**src/rtl/rr_resource_arbiter.sv**
```systemverilog
// ============================================================================
// Module   : rr_resource_arbiter
// Function : Round-robin owner arbiter with hold timeout and one-cycle gap
//            between successive owners of a shared resource.
// Revision : 1.0
// ============================================================================
`default_nettype none

module rr_resource_arbiter #(
    parameter int N        = 4,
    parameter int MAX_HOLD = 8,
    parameter int IDW      = (N > 1) ? $clog2(N) : 1
) (
    input  logic           clk,
    input  logic           rst_n,
    input  logic [N-1:0]   req,
    output logic [N-1:0]   gnt,
    output logic           gnt_valid,
    output logic [IDW-1:0] gnt_id,
    output logic           preempt
);

    localparam int HCW = (MAX_HOLD > 0) ? $clog2(MAX_HOLD + 1) : 1;

    typedef enum logic [1:0] {
        ST_IDLE = 2'd0,
        ST_BUSY = 2'd1,
        ST_GAP  = 2'd2
    } state_t;

    state_t         state_q, state_d;
    logic [N-1:0]   gnt_q, gnt_d;
    logic           gnt_valid_q, gnt_valid_d;
    logic [IDW-1:0] gnt_id_q, gnt_id_d;
    logic [IDW-1:0] ptr_q, ptr_d;
    logic [HCW-1:0] hold_cnt_q, hold_cnt_d;
    logic           preempt_q, preempt_d;

    logic [IDW-1:0] sel_hi, sel_lo, sel_id;
    logic           found_hi, found_lo;
    logic [IDW-1:0] next_ptr;
    logic           owner_req;
    logic           timeout;

    // Lowest index at or above ptr wins; otherwise wrap to the lowest below ptr.
    always_comb begin
        sel_hi   = '0;
        sel_lo   = '0;
        found_hi = 1'b0;
        found_lo = 1'b0;
        for (int i = N - 1; i >= 0; i--) begin
            if (req[i] && (IDW'(i) >= ptr_q)) begin
                sel_hi   = IDW'(i);
                found_hi = 1'b1;
            end
            if (req[i] && (IDW'(i) < ptr_q)) begin
                sel_lo   = IDW'(i);
                found_lo = 1'b1;
            end
        end
        sel_id = found_hi ? sel_hi : sel_lo;
    end

    assign owner_req = |(req & gnt_q);
    assign next_ptr  = (gnt_id_q == IDW'(N - 1)) ? '0 : gnt_id_q + IDW'(1);

    generate
        if (MAX_HOLD > 0) begin : g_timeout
            assign timeout = (hold_cnt_q == HCW'(MAX_HOLD));
        end else begin : g_no_timeout
            logic unused_hold_cnt;
            assign unused_hold_cnt = ^hold_cnt_q;
            assign timeout         = 1'b0;
        end
    endgenerate

    always_comb begin
        state_d     = state_q;
        gnt_d       = gnt_q;
        gnt_id_d    = gnt_id_q;
        ptr_d       = ptr_q;
        hold_cnt_d  = hold_cnt_q;
        preempt_d   = 1'b0;

        case (state_q)
            ST_IDLE, ST_GAP: begin
                if (found_hi || found_lo) begin
                    gnt_d      = N'(1) << sel_id;
                    gnt_id_d   = sel_id;
                    hold_cnt_d = HCW'(1);
                    state_d    = ST_BUSY;
                end else begin
                    state_d    = ST_IDLE;
                end
            end
            ST_BUSY: begin
                if (!owner_req || timeout) begin
                    // Owner still requesting here means the timeout forced it off.
                    gnt_d     = '0;
                    ptr_d     = next_ptr;
                    preempt_d = owner_req;
                    state_d   = ST_GAP;
                end else if (hold_cnt_q != {HCW{1'b1}}) begin
                    hold_cnt_d = hold_cnt_q + HCW'(1);
                end
            end
            default: begin
                gnt_d   = '0;
                state_d = ST_IDLE;
            end
        endcase

        gnt_valid_d = |gnt_d;
    end

    always_ff @(posedge clk or negedge rst_n) begin
        if (!rst_n) begin
            state_q     <= ST_IDLE;
            gnt_q       <= '0;
            gnt_valid_q <= 1'b0;
            gnt_id_q    <= '0;
            ptr_q       <= '0;
            hold_cnt_q  <= '0;
            preempt_q   <= 1'b0;
        end else begin
            state_q     <= state_d;
            gnt_q       <= gnt_d;
            gnt_valid_q <= gnt_valid_d;
            gnt_id_q    <= gnt_id_d;
            ptr_q       <= ptr_d;
            hold_cnt_q  <= hold_cnt_d;
            preempt_q   <= preempt_d;
        end
    end

    assign gnt       = gnt_q;
    assign gnt_valid = gnt_valid_q;
    assign gnt_id    = gnt_id_q;
    assign preempt   = preempt_q;

endmodule

`default_nettype wire
```
**config.mk**
```make
export PLATFORM = asap7
export DESIGN_NAME = rr_resource_arbiter
export DESIGN_NICKNAME = d
export VERILOG_FILES = /design/src/rtl/rr_resource_arbiter.sv
export SDC_FILE = /design/constraint.sdc
export NUM_CORES = 1
export LEC_CHECK = 0
export BUFFER_PORTS_ARGS = -buffer_cell BUFx2_ASAP7_75t_R
export CORE_MARGIN = 1
export CORE_UTILIZATION = 35
export CORNER = WC
export CTS_CLUSTER_SIZE = 16
export DETAILED_ROUTE_END_ITERATION = 6
export GPL_ROUTABILITY_DRIVEN = 1
export PLACE_DENSITY = 0.65
export SYNTH_ARGS = -nofsm -noshare
export SYNTH_HDL_FRONTEND = slang
export SYNTH_SLANG_ARGS = --single-unit
```
**constraint.sdc**
```tcl
# times in ps, capacitances in fF
create_clock -name clk -period 330 [get_ports clk]
set_input_delay 49.5 -clock clk [delete_from_list [all_inputs] [get_ports clk]]
set_output_delay 49.5 -clock clk [all_outputs]
set_load 1 [all_outputs]
```
# Word level (Yosys, flattened, before mapping)
# Cells that the tools add are included.
# word_totals
reg_bits	16
elab_cells	71
# op_classes
n_addsub	2
order_cmp	6
eq_ne	9
shift	1
muxes	28
n_bitwise	1
reduce_logical	17
# ops
op	count
$mux 2	10
$mux 4	5
$pmux 4 s2	2
$mux 1	10
$ne 2x2->1 const B	4
$reduce_or 4->1	2
$logic_and 1x1->1	6
$add 4x1->4 const B	1
$and 4x4->4	1
$eq 2x2->1 const B	2
$eq 4x4->1 const B	1
$ge 1x2->1 const A	2
$lt 1x2->1 const A	2
$ne 4x4->1 const B	1
$pmux 2 s2	1
$reduce_and 2->1	2
$reduce_and 4->1	1
$shl 1x2->4 const A	1
$add 2x1->2 const B	1
$eq 2x1->1 const B	1
$ge 2x2->1 const A	1
$logic_not 2->1	1
$logic_or 1x1->1	2
$lt 2x2->1 const A	1
3 further kinds	3

# Longest topological paths before layout
# Gate-level depths: netlist of the first run.
# depth
ltp_word	10
ltp_mapped	6
mapped_depth_nobuf	5

# Least setup slack after synthesis of the first run
# Ideal clock, no wire load.
# synth_timing
kind	register to register
start	register hold_cnt_q[3]
end	register gnt_q[0] (netlist: gnt[0])
setup_time_ps	10.9
arrival_time_ps	327.4
t_required_ps	319.1
slack_ps	-8.3
stages_incl_launch_ff	7
period_less_slack_ps	338.3
cell_sequence	DFFASRHQNx1 INVx1 AND4x2 AO211x2 OAI21x1 AO32x1 BUFx3
# synth_via
elab_chain_len	4
# synth_rtl
element	line_no	rtl
from (decl)	36	logic [HCW-1:0] hold_cnt_q, hold_cnt_d;
from (signal assigned)	131	hold_cnt_q <= hold_cnt_d;
$eq 4x4->1	69	assign timeout = (hold_cnt_q == HCW'(MAX_HOLD));
$logic_or 1x1->1	97	if (!owner_req || timeout) begin
$mux 4	97	
$pmux 4 s2	85	case (state_q)
via gnt_d[0]	32	logic [N-1:0] gnt_q, gnt_d;
to (signal assigned)	127	gnt_q <= gnt_d;
to (decl)	32	
# The timed path passes the listed nets, and every way through them passes these cells.
# A chain may end at the register's enable or synchronous reset.

# Worst setup path after layout of the first run
# layout_timing
start	register hold_cnt_q[3]
end	register hold_cnt_q[2]
# layout_via
elab_chain_len	4
# layout_rtl
element	line_no
$eq 4x4->1	69
$logic_or 1x1->1	97
$ne 2x2->1 (no line)	n/a
$reduce_and 4->1 (no line) (*)	n/a
# Mark *: on every way between the ends. The rest lies on a longest branch, timed or not.

==> impl_metrics.ini, run 1 <==
[run_status]
status = complete, but fails checks
violations = setup timing

[setup_path]
cp_max_fo = 5
worstPathRequired_ps = 371
worstSetupPathType = flop to flop
crit_arrival_ps = 372
reg2reg_depth = 5
critPathCaptureType = flop
start_kind = flop
r2r-start = hold_cnt_q[3]
timing.reg2reg.setup_slack_ps = -2
r2r_end = hold_cnt_q[2]

[detailed_routing]
drc = 0
drt_iter0_markers = 21
wire_per_inst_um = 1.34
wl_m3_um = 118
ant_nets = 0
routed_via_density = 5.43
wl_m4_um = 15
route.layer.m2.wl_um = 98
top_layer = M5
dr.pass1.iters = 2
drt-total-wl_um = 242
vias = 983

[yosys]
synth_area_leaders = DFFASRHQNx1 (47%), AO21x1 (5.4%), INVx1 (4.4%), NAND2x1 (4.0%), AOI21x1 (3.6%)
ys_warn_count = 1
synth_top_area_cell = DFFASRHQNx1
synth_commonest_cells = DFFASRHQNx1 (16), INVx1 (13), AO21x1 (8)
syn-cell-area_um2 = 13.0
synth_ff_type = DFFASRHQNx1
synthCells = 92
yosysSeqAreaShare_pct = 46.5
synth_top_area_share_pct = 46.5
syn_avg_cell_area_um2 = 0.142
synthMostInstantiatedCell = DFFASRHQNx1
async_flop_share_pct = 100
ys_ff_latch = 16
yosysUniqueCellTypes = 28

[clock_network]
clock-sinks = 16
cts_max_level = 1
numCtsBuffers = 3
clock_path_buffers = 2
clock_latency_ps = 63
clkTransAtPathRegs_ps = 40
cts_tree = built
cts-root-buf = BUFx2

[layout]
fill_cells = 211
multi_input_comb_area_um2 = 5.85
final_nets = 145
layout-drive-gt1-share_pct = 37.2
diodes = 0
area_delta_synth_final_pct = 32.1
seqCellArea_um2 = 6.07

[sta]
slew_violations = 0
grt_setup_unrepaired = true
hold_viol = 0
tightest_slew_ps = 110
min_period_over_period_pct = 100
skew_ps = 5.35
slew_headroom_pct = 65.6
fmax_mhz = 3020
setup_slack_ps = -1.65
setup_violations = 1
finalCriticalPeriod_ps = 332

[global_routing]
grt_max_degree = 17
grt_pass1_wl_um = 411
first_global_vias = 937
grt_use_total_pct = 4.84
overflow = 0

[floorplanning]
rows = 22
core_um2 = 35.9
io-pin-count = 14
initial_utilization_pct = 36.3
dieHeight_um = 8.10
chipWidth_um = 8.10
dieArea_um2 = 65.6

[place]
dp_slack_ps = -3.46
io_buffers = 13
gp_congestion = 0.498
detailed_place_hpwl_um = 194

[power_and_ir_drop]
power_uw = 216
power_density_nw_per_um2 = 12600
p_leak_uw = 0.161
ir_drop_mv = 3.39

[worst_hold_path]
hp-class = input port to asynchronous set/reset pin

[flow_run]
drv_cap = 0
==> sequential cells by signal (all words and copies together) (netlist names) <==
register and count:
ptr_q 2, gnt_id 2, gnt_valid 1, hold_cnt_q 4, gnt 4, preempt 1
state_q 2
==> timing repair <==
action,CTS,global route
pin swaps,4,4
hold endpoints to repair,16,0
resized for setup,0,2
setup endpoints to repair,1,10
setup buffers,2,2
hold buffers,1,0
==> report_power, final <==
part,internal (uW),switching (uW),total (uW),leakage (uW)
clock,7.33,12.7,20.0,0.00283
combinational,57.9,60.2,118,0.123
sequential,64.4,13.4,77.9,0.0357
==> cell families after synthesis <==
kind of cell | after synthesis | synth area share, %
XOR/XNOR | 1 | 1.23
AO/OA/AOI/OAI | 29 | 26.3
other | 1 | 0.336
flip-flops | 16 | 46.5
AND/OR/NAND/NOR | 24 | 16.8
buffers and inverters | 21 | 8.84
==> area by class of cell <==
class,count,share of cell area [%]
well taps,44,7.45
multi-input cells,54,34.0
flip-flops and latches,16,35.2
inverters,17,4.83
tie cells,16,4.06
repair buffers,31,13.2
clock buffers,3,1.27
==> metal layers <==
layer	vias up	global-route usage, %
M5	0	2.23
M1	389	-
M3	45	9.56
M7	-	0
M2	538	11.0
M4	11	0.936
M6	0	0
==> critical path, cell delays in order (launching register included) <==
cell and delay (ps):
DFFASRHQNx1 99, INVx1 24, AND4x2 61, AO211x2 51, OR5x1 37, AND3x1 36
==> how the worst max path moves through the flow <==
stage             startpoint  slack, ps       endpoint
2_1_floorplan  hold_cnt_q[3]         -8         gnt[0]
3_3_place_gp   hold_cnt_q[3]          2  hold_cnt_q[2]
3_5_place_dp   hold_cnt_q[3]         -3  hold_cnt_q[2]
4_1_cts        hold_cnt_q[3]       -0.5  hold_cnt_q[2]
5_1_grt        hold_cnt_q[3]        -13  hold_cnt_q[2]
6_report       hold_cnt_q[3]         -2  hold_cnt_q[2]
==> cells in the final DEF, fill, tap and decap left out <==
cell / synthesis / final
AND2x2: 4 / 4
AND3x1: 5 / 5
AND4x1: 1 / 1
AND4x2: 1 / 1
AO211x2: 1 / 1
AO21x1: 8 / 8
AO22x1: 3 / 2
AO22x2: 0 / 1
AO32x1: 3 / 3
AOI211x1: 1 / 1
AOI21x1: 4 / 4
AOI22x1: 2 / 2
BUFx2: 2 / 33
BUFx3: 2 / 1
DFFASRHQNx1: 16 / 16
INVx1: 13 / 13
INVx2: 2 / 2
INVx3: 2 / 2
NAND2x1: 6 / 5
NAND2x2: 0 / 1
NOR2x1: 3 / 3
OA211x2: 2 / 2
OA21x2: 2 / 2
OAI21x1: 2 / 2
OAI22x1: 1 / 1
OR3x1: 2 / 2
OR4x1: 1 / 1
OR5x1: 1 / 1
TIEHIx1: 1 / 16
XNOR2x2: 1 / 1
==> metrics by stage <==
step	cells	instance area [um^2]	util (%)	setup TNS, ps	hold slack [ps]
2_1_floorplan	107	13.7	-	-18.4	21.3
5_1_grt	181	17.2	47.9	-55.7	12.8
4_1_cts	179	17.0	47.3	-0.474	13.1
3_3_place_gp	173	16.5	46.1	0	70.1
6_report	181	17.2	47.9	-1.65	14.1
3_5_place_dp	173	16.5	46.1	-3.46	71.0
Note: power is estimated with default switching activity, not from simulation.
==> run 2: changes to the inputs <==
--- a/config.mk
+++ b/config.mk
@@ -12,7 +12,7 @@
 export CTS_CLUSTER_SIZE = 16
 export DETAILED_ROUTE_END_ITERATION = 6
 export GPL_ROUTABILITY_DRIVEN = 1
-export PLACE_DENSITY = 0.65
+export PLACE_DENSITY = 0.63
 export SYNTH_ARGS = -nofsm -noshare
 export SYNTH_HDL_FRONTEND = slang
 export SYNTH_SLANG_ARGS = --single-unit
==> constraint.sdc (replaced) <==
# times in ps, capacitances in fF
create_clock -name clk -period 388 [get_ports clk]
set_input_delay 58.2 -clock clk [delete_from_list [all_inputs] [get_ports clk]]
set_output_delay 58.2 -clock clk [all_outputs]
set_load 1 [all_outputs]
==> impl_metrics.ini, run 2 (synthesized netlist as in run 1, its figures left out) <==
[setup_path]
worstPathRequired_ps = 430
cp_max_fo = 5
worstSetupPathType = flop to flop
start_kind = flop
crit_arrival_ps = 390
critPathCaptureType = flop

[floorplanning]
rows = 22
initial_utilization_pct = 36.3
dieHeight_um = 8.10
dieArea_um2 = 65.6
io-pin-count = 14
core_um2 = 35.9
chipWidth_um = 8.10

[sta]
setup_violations = 0
skew_ps = 5.30
hold_viol = 0
min_period_over_period_pct = 89.6
slew_headroom_pct = 65.8
finalCriticalPeriod_ps = 348
slew_violations = 0
fmax_mhz = 2880
setup_tns_ps = 0
tightest_slew_ps = 110
grt_setup_unrepaired = false

[layout]
multi_input_comb_area_um2 = 5.77
layout_common_cells = BUFx2 (18), DFFASRHQNx1 (16), TIEHIx1 (16), INVx1 (13), AO21x1 (8)
diodes = 0
final_nets = 129
final_common_cell = BUFx2
fill_cells = 203
seqCellArea_um2 = 6.07
fin_area_um2 = 16.1
area_delta_synth_final_pct = 23.8
layout-drive-gt1-share_pct = 27.9

[detailed_routing]
ant_nets = 0
vias = 946
drc = 0
wire_per_inst_um = 1.39
dr.pass1.iters = 2
routed_via_density = 5.70
drt-total-wl_um = 230
drt_iter0_markers = 8

[global_routing]
grt_max_degree = 17
overflow = 0
first_global_vias = 928
grt_use_total_pct = 4.79
grt_pass1_wl_um = 404

[flow_run]
drv_cap = 0

[clock_network]
cts_max_level = 1
cts_tree = built
numCtsBuffers = 3
cts_resized = 0
postCtsSetupBuffers = 0
cts-root-buf = BUFx2
clock_path_buffers = 2
cts_hold_buf = 1
clock_latency_ps = 64
clkTransAtPathRegs_ps = 44
clock-sinks = 16

[power_and_ir_drop]
power_density_nw_per_um2 = 11200
p_leak_uw = 0.141
ir_drop_mv = 2.69

[place]
detailed_place_hpwl_um = 185
dpl_cell_area_um2 = 15.7
io_buffers = 13
gp_congestion = 0.467

[worst_hold_path]
hp-class = input port to asynchronous set/reset pin

[run_status]
status = complete, no violations
## run 2: cell count changes in the layout (fill, tap and decap cells not counted)
cell     change
BUFx2       -15
AO22x1       +1
AO22x2       -1
BUFx3        -1
BUFx8        +1
NAND2x1      +1
NAND2x2      -1
## run 2: cell type report
class / count / share of cell area (%)
Tie cell: 16 / 4.34
Tap cell: 44 / 7.95
Sequential cell: 16 / 37.6
Timing Repair Buffer: 15 / 6.78
Clock buffer: 4 / 2.44
Inverter: 17 / 5.15
Multi-Input combinational cell: 54 / 35.8
## run 2: report_power, final
group,internal (uW),switching [uW]
Combinational,41.4,46.4
Sequential,54.8,13.2
Clock,13.0,11.8
Total,109,71.4
## run 2: worst paths after layout
path	slack [ps]	startpoint	cells after the start	to
min reg2reg	107	ptr_q[0]	1	ptr_q[0]
max	40	hold_cnt_q[3]	5	hold_cnt_q[2]
min	19	rst_n	2	gnt[0]
max reg2reg	40	hold_cnt_q[3]	5	hold_cnt_q[2]
min in group clk	43	req[0]	3	preempt
max in group asynchronous	335	rst_n	2	hold_cnt_q[2]
## run 2: critical path: stages, from the launching register on
cell and delay, ps:
DFFASRHQNx1 107, INVx1 29, AND4x2 62, AO211x2 51, OR5x1 40, AND3x1 37
## run 2: metrics by stage
step           cells  hold WS (ps)  util, %  total power [uW]  setup slack, ps
2_1_floorplan    107          30.0        -               140             49.7
3_3_place_gp     161          79.0     43.6               156             50.7
3_5_place_dp     161          80.1     43.6               157             41.5
4_1_cts          166          19.0     44.9               182             41.8
5_1_grt          166          19.5     44.9               189             29.5
6_report         166          19.4     44.9               181             40.4
## run 2: routing by layer
metal  wire (um)  share of wire [%]  vias up  track usage, %
M7             0                  0        -               0
M6             0                  0        0               0
M5            12                5.2        0            2.42
M4            16                7.0       12            1.06
M3           115                 50       44            9.70
M2            86                 37      532            10.3
M1             -                  -      358               -
==> run 3: changes to the inputs <==
--- a/config.mk
+++ b/config.mk
@@ -12,7 +12,7 @@
 export CTS_CLUSTER_SIZE = 16
 export DETAILED_ROUTE_END_ITERATION = 6
 export GPL_ROUTABILITY_DRIVEN = 1
-export PLACE_DENSITY = 0.63
+export PLACE_DENSITY = 0.6
 export SYNTH_ARGS = -nofsm -noshare
 export SYNTH_HDL_FRONTEND = slang
 export SYNTH_SLANG_ARGS = --single-unit
==> impl_metrics.ini, run 3 (synthesized netlist as in run 1, its figures left out) <==
[detailed_routing]
route.layer.m2.wl_um = 89
vias = 906
routed_via_density = 5.46
wl_m3_um = 120
wl_m4_um = 8
top_layer = M5
drt_iter0_markers = 15
drc = 0
drt-total-wl_um = 228
ant_nets = 0
wire_per_inst_um = 1.37
dr.pass1.iters = 3

[sta]
finalCriticalPeriod_ps = 351
hold_viol = 0
setup_violations = 0
grt_setup_unrepaired = false
setup_slack_ps = 36.8
tightest_slew_ps = 106
min_period_over_period_pct = 90.5
slew_violations = 0
slew_headroom_pct = 66.8
fmax_mhz = 2850
skew_ps = 6.60
setup_tns_ps = 0

[layout]
multi_input_comb_area_um2 = 5.77
layout-drive-gt1-share_pct = 27.9
fill_cells = 196
post-route-util_pct = 44.9
layout_common_cells = BUFx2 (18), DFFASRHQNx1 (16), TIEHIx1 (16), INVx1 (13), AO21x1 (8)
final_common_cell = BUFx2
fin_cells = 166
area_delta_synth_final_pct = 23.8
seqCellArea_um2 = 6.07
final_nets = 129
diodes = 0
fin_area_um2 = 16.1

[clock_network]
clock-sinks = 16
clock_path_buffers = 2
clkTransAtPathRegs_ps = 44
postCtsSetupBuffers = 0
cts_max_level = 1
cts-root-buf = BUFx2
cts_resized = 0
clock_latency_ps = 64
cts_tree = built
cts_hold_buf = 1
numCtsBuffers = 3

[floorplanning]
chipWidth_um = 8.10
core_um2 = 35.9
dieArea_um2 = 65.6
dieHeight_um = 8.10
io-pin-count = 14
initial_utilization_pct = 36.3
rows = 22

[setup_path]
worstPathRequired_ps = 430
cp_max_fo = 5
critPathCaptureType = flop
crit_path_max_incr_delay_ps = 105
slowest_stage = DFFASRHQNx1
crit_arrival_ps = 393
timing.reg2reg.setup_slack_ps = 37
cp_top_family = simple AND/OR/NAND/NOR gates
start_kind = flop
crit_buf_inv = 1
worstSetupPathType = flop to flop
crit_chain = INVx1, AND4x2, AO211x2, OR5x1, AND3x1

[global_routing]
grt_use_total_pct = 4.68
first_global_vias = 893
overflow = 0
grt_pass1_wl_um = 392
grt_max_degree = 17

[power_and_ir_drop]
ir_drop_mv = 2.65
p_leak_uw = 0.141
power_density_nw_per_um2 = 11200

[place]
dp_cells = 161
io_buffers = 13
dp_slack_ps = 38.9
detailed_place_hpwl_um = 186
dpl_cell_area_um2 = 15.7
gp_congestion = 0.474

[flow_run]
drv_cap = 0

[run_status]
status = complete, no violations

[worst_hold_path]
hp-class = input port to asynchronous set/reset pin
[run 3: power by group]
group	switching (uW)	leakage, uW	internal [uW]
combinational	46.8	0.0988	41.4
sequential	12.8	0.0357	54.8
clock	11.4	0.00613	13.0
total	71.1	0.141	109
[run 3: worst paths after layout]
| kind | endpoint | start | cells past startpoint |
|---|---|---|---|
| setup / recovery | hold_cnt_q[2] | hold_cnt_q[3] | 5 |
| hold / removal | ptr_q[0] | rst_n | 2 |
| setup reg to reg | hold_cnt_q[2] | hold_cnt_q[3] | 5 |
| hold reg to reg | ptr_q[0] | ptr_q[0] | 1 |
| max in group asynchronous | state_q[0] | rst_n | 2 |
| min in group clk | preempt | req[0] | 3 |
[run 3: final cells by class]
type	instances	share of cell area, %
tap	44	7.95
inverter	17	5.15
clock buffer	4	2.44
sequential	16	37.6
timing repair buffer	15	6.78
tie	16	4.34
multi-input combinational	54	35.8
[run 3: per-layer routing]
metal / up-vias / GRT usage [%]
M7: - / 0
M6: 0 / 0
M5: 0 / 2.10
M4: 12 / 1.12
M3: 27 / 9.80
M2: 509 / 9.81
M1: 358 / -
[run 3: through the flow]
step / hold slack [ps] / power (uW)
finish: 19.3 / 180
global route: 20.1 / 189
CTS: 19.3 / 182
detailed placement: 79.9 / 157
global placement: 79.4 / 156
floorplan: 30.0 / 140
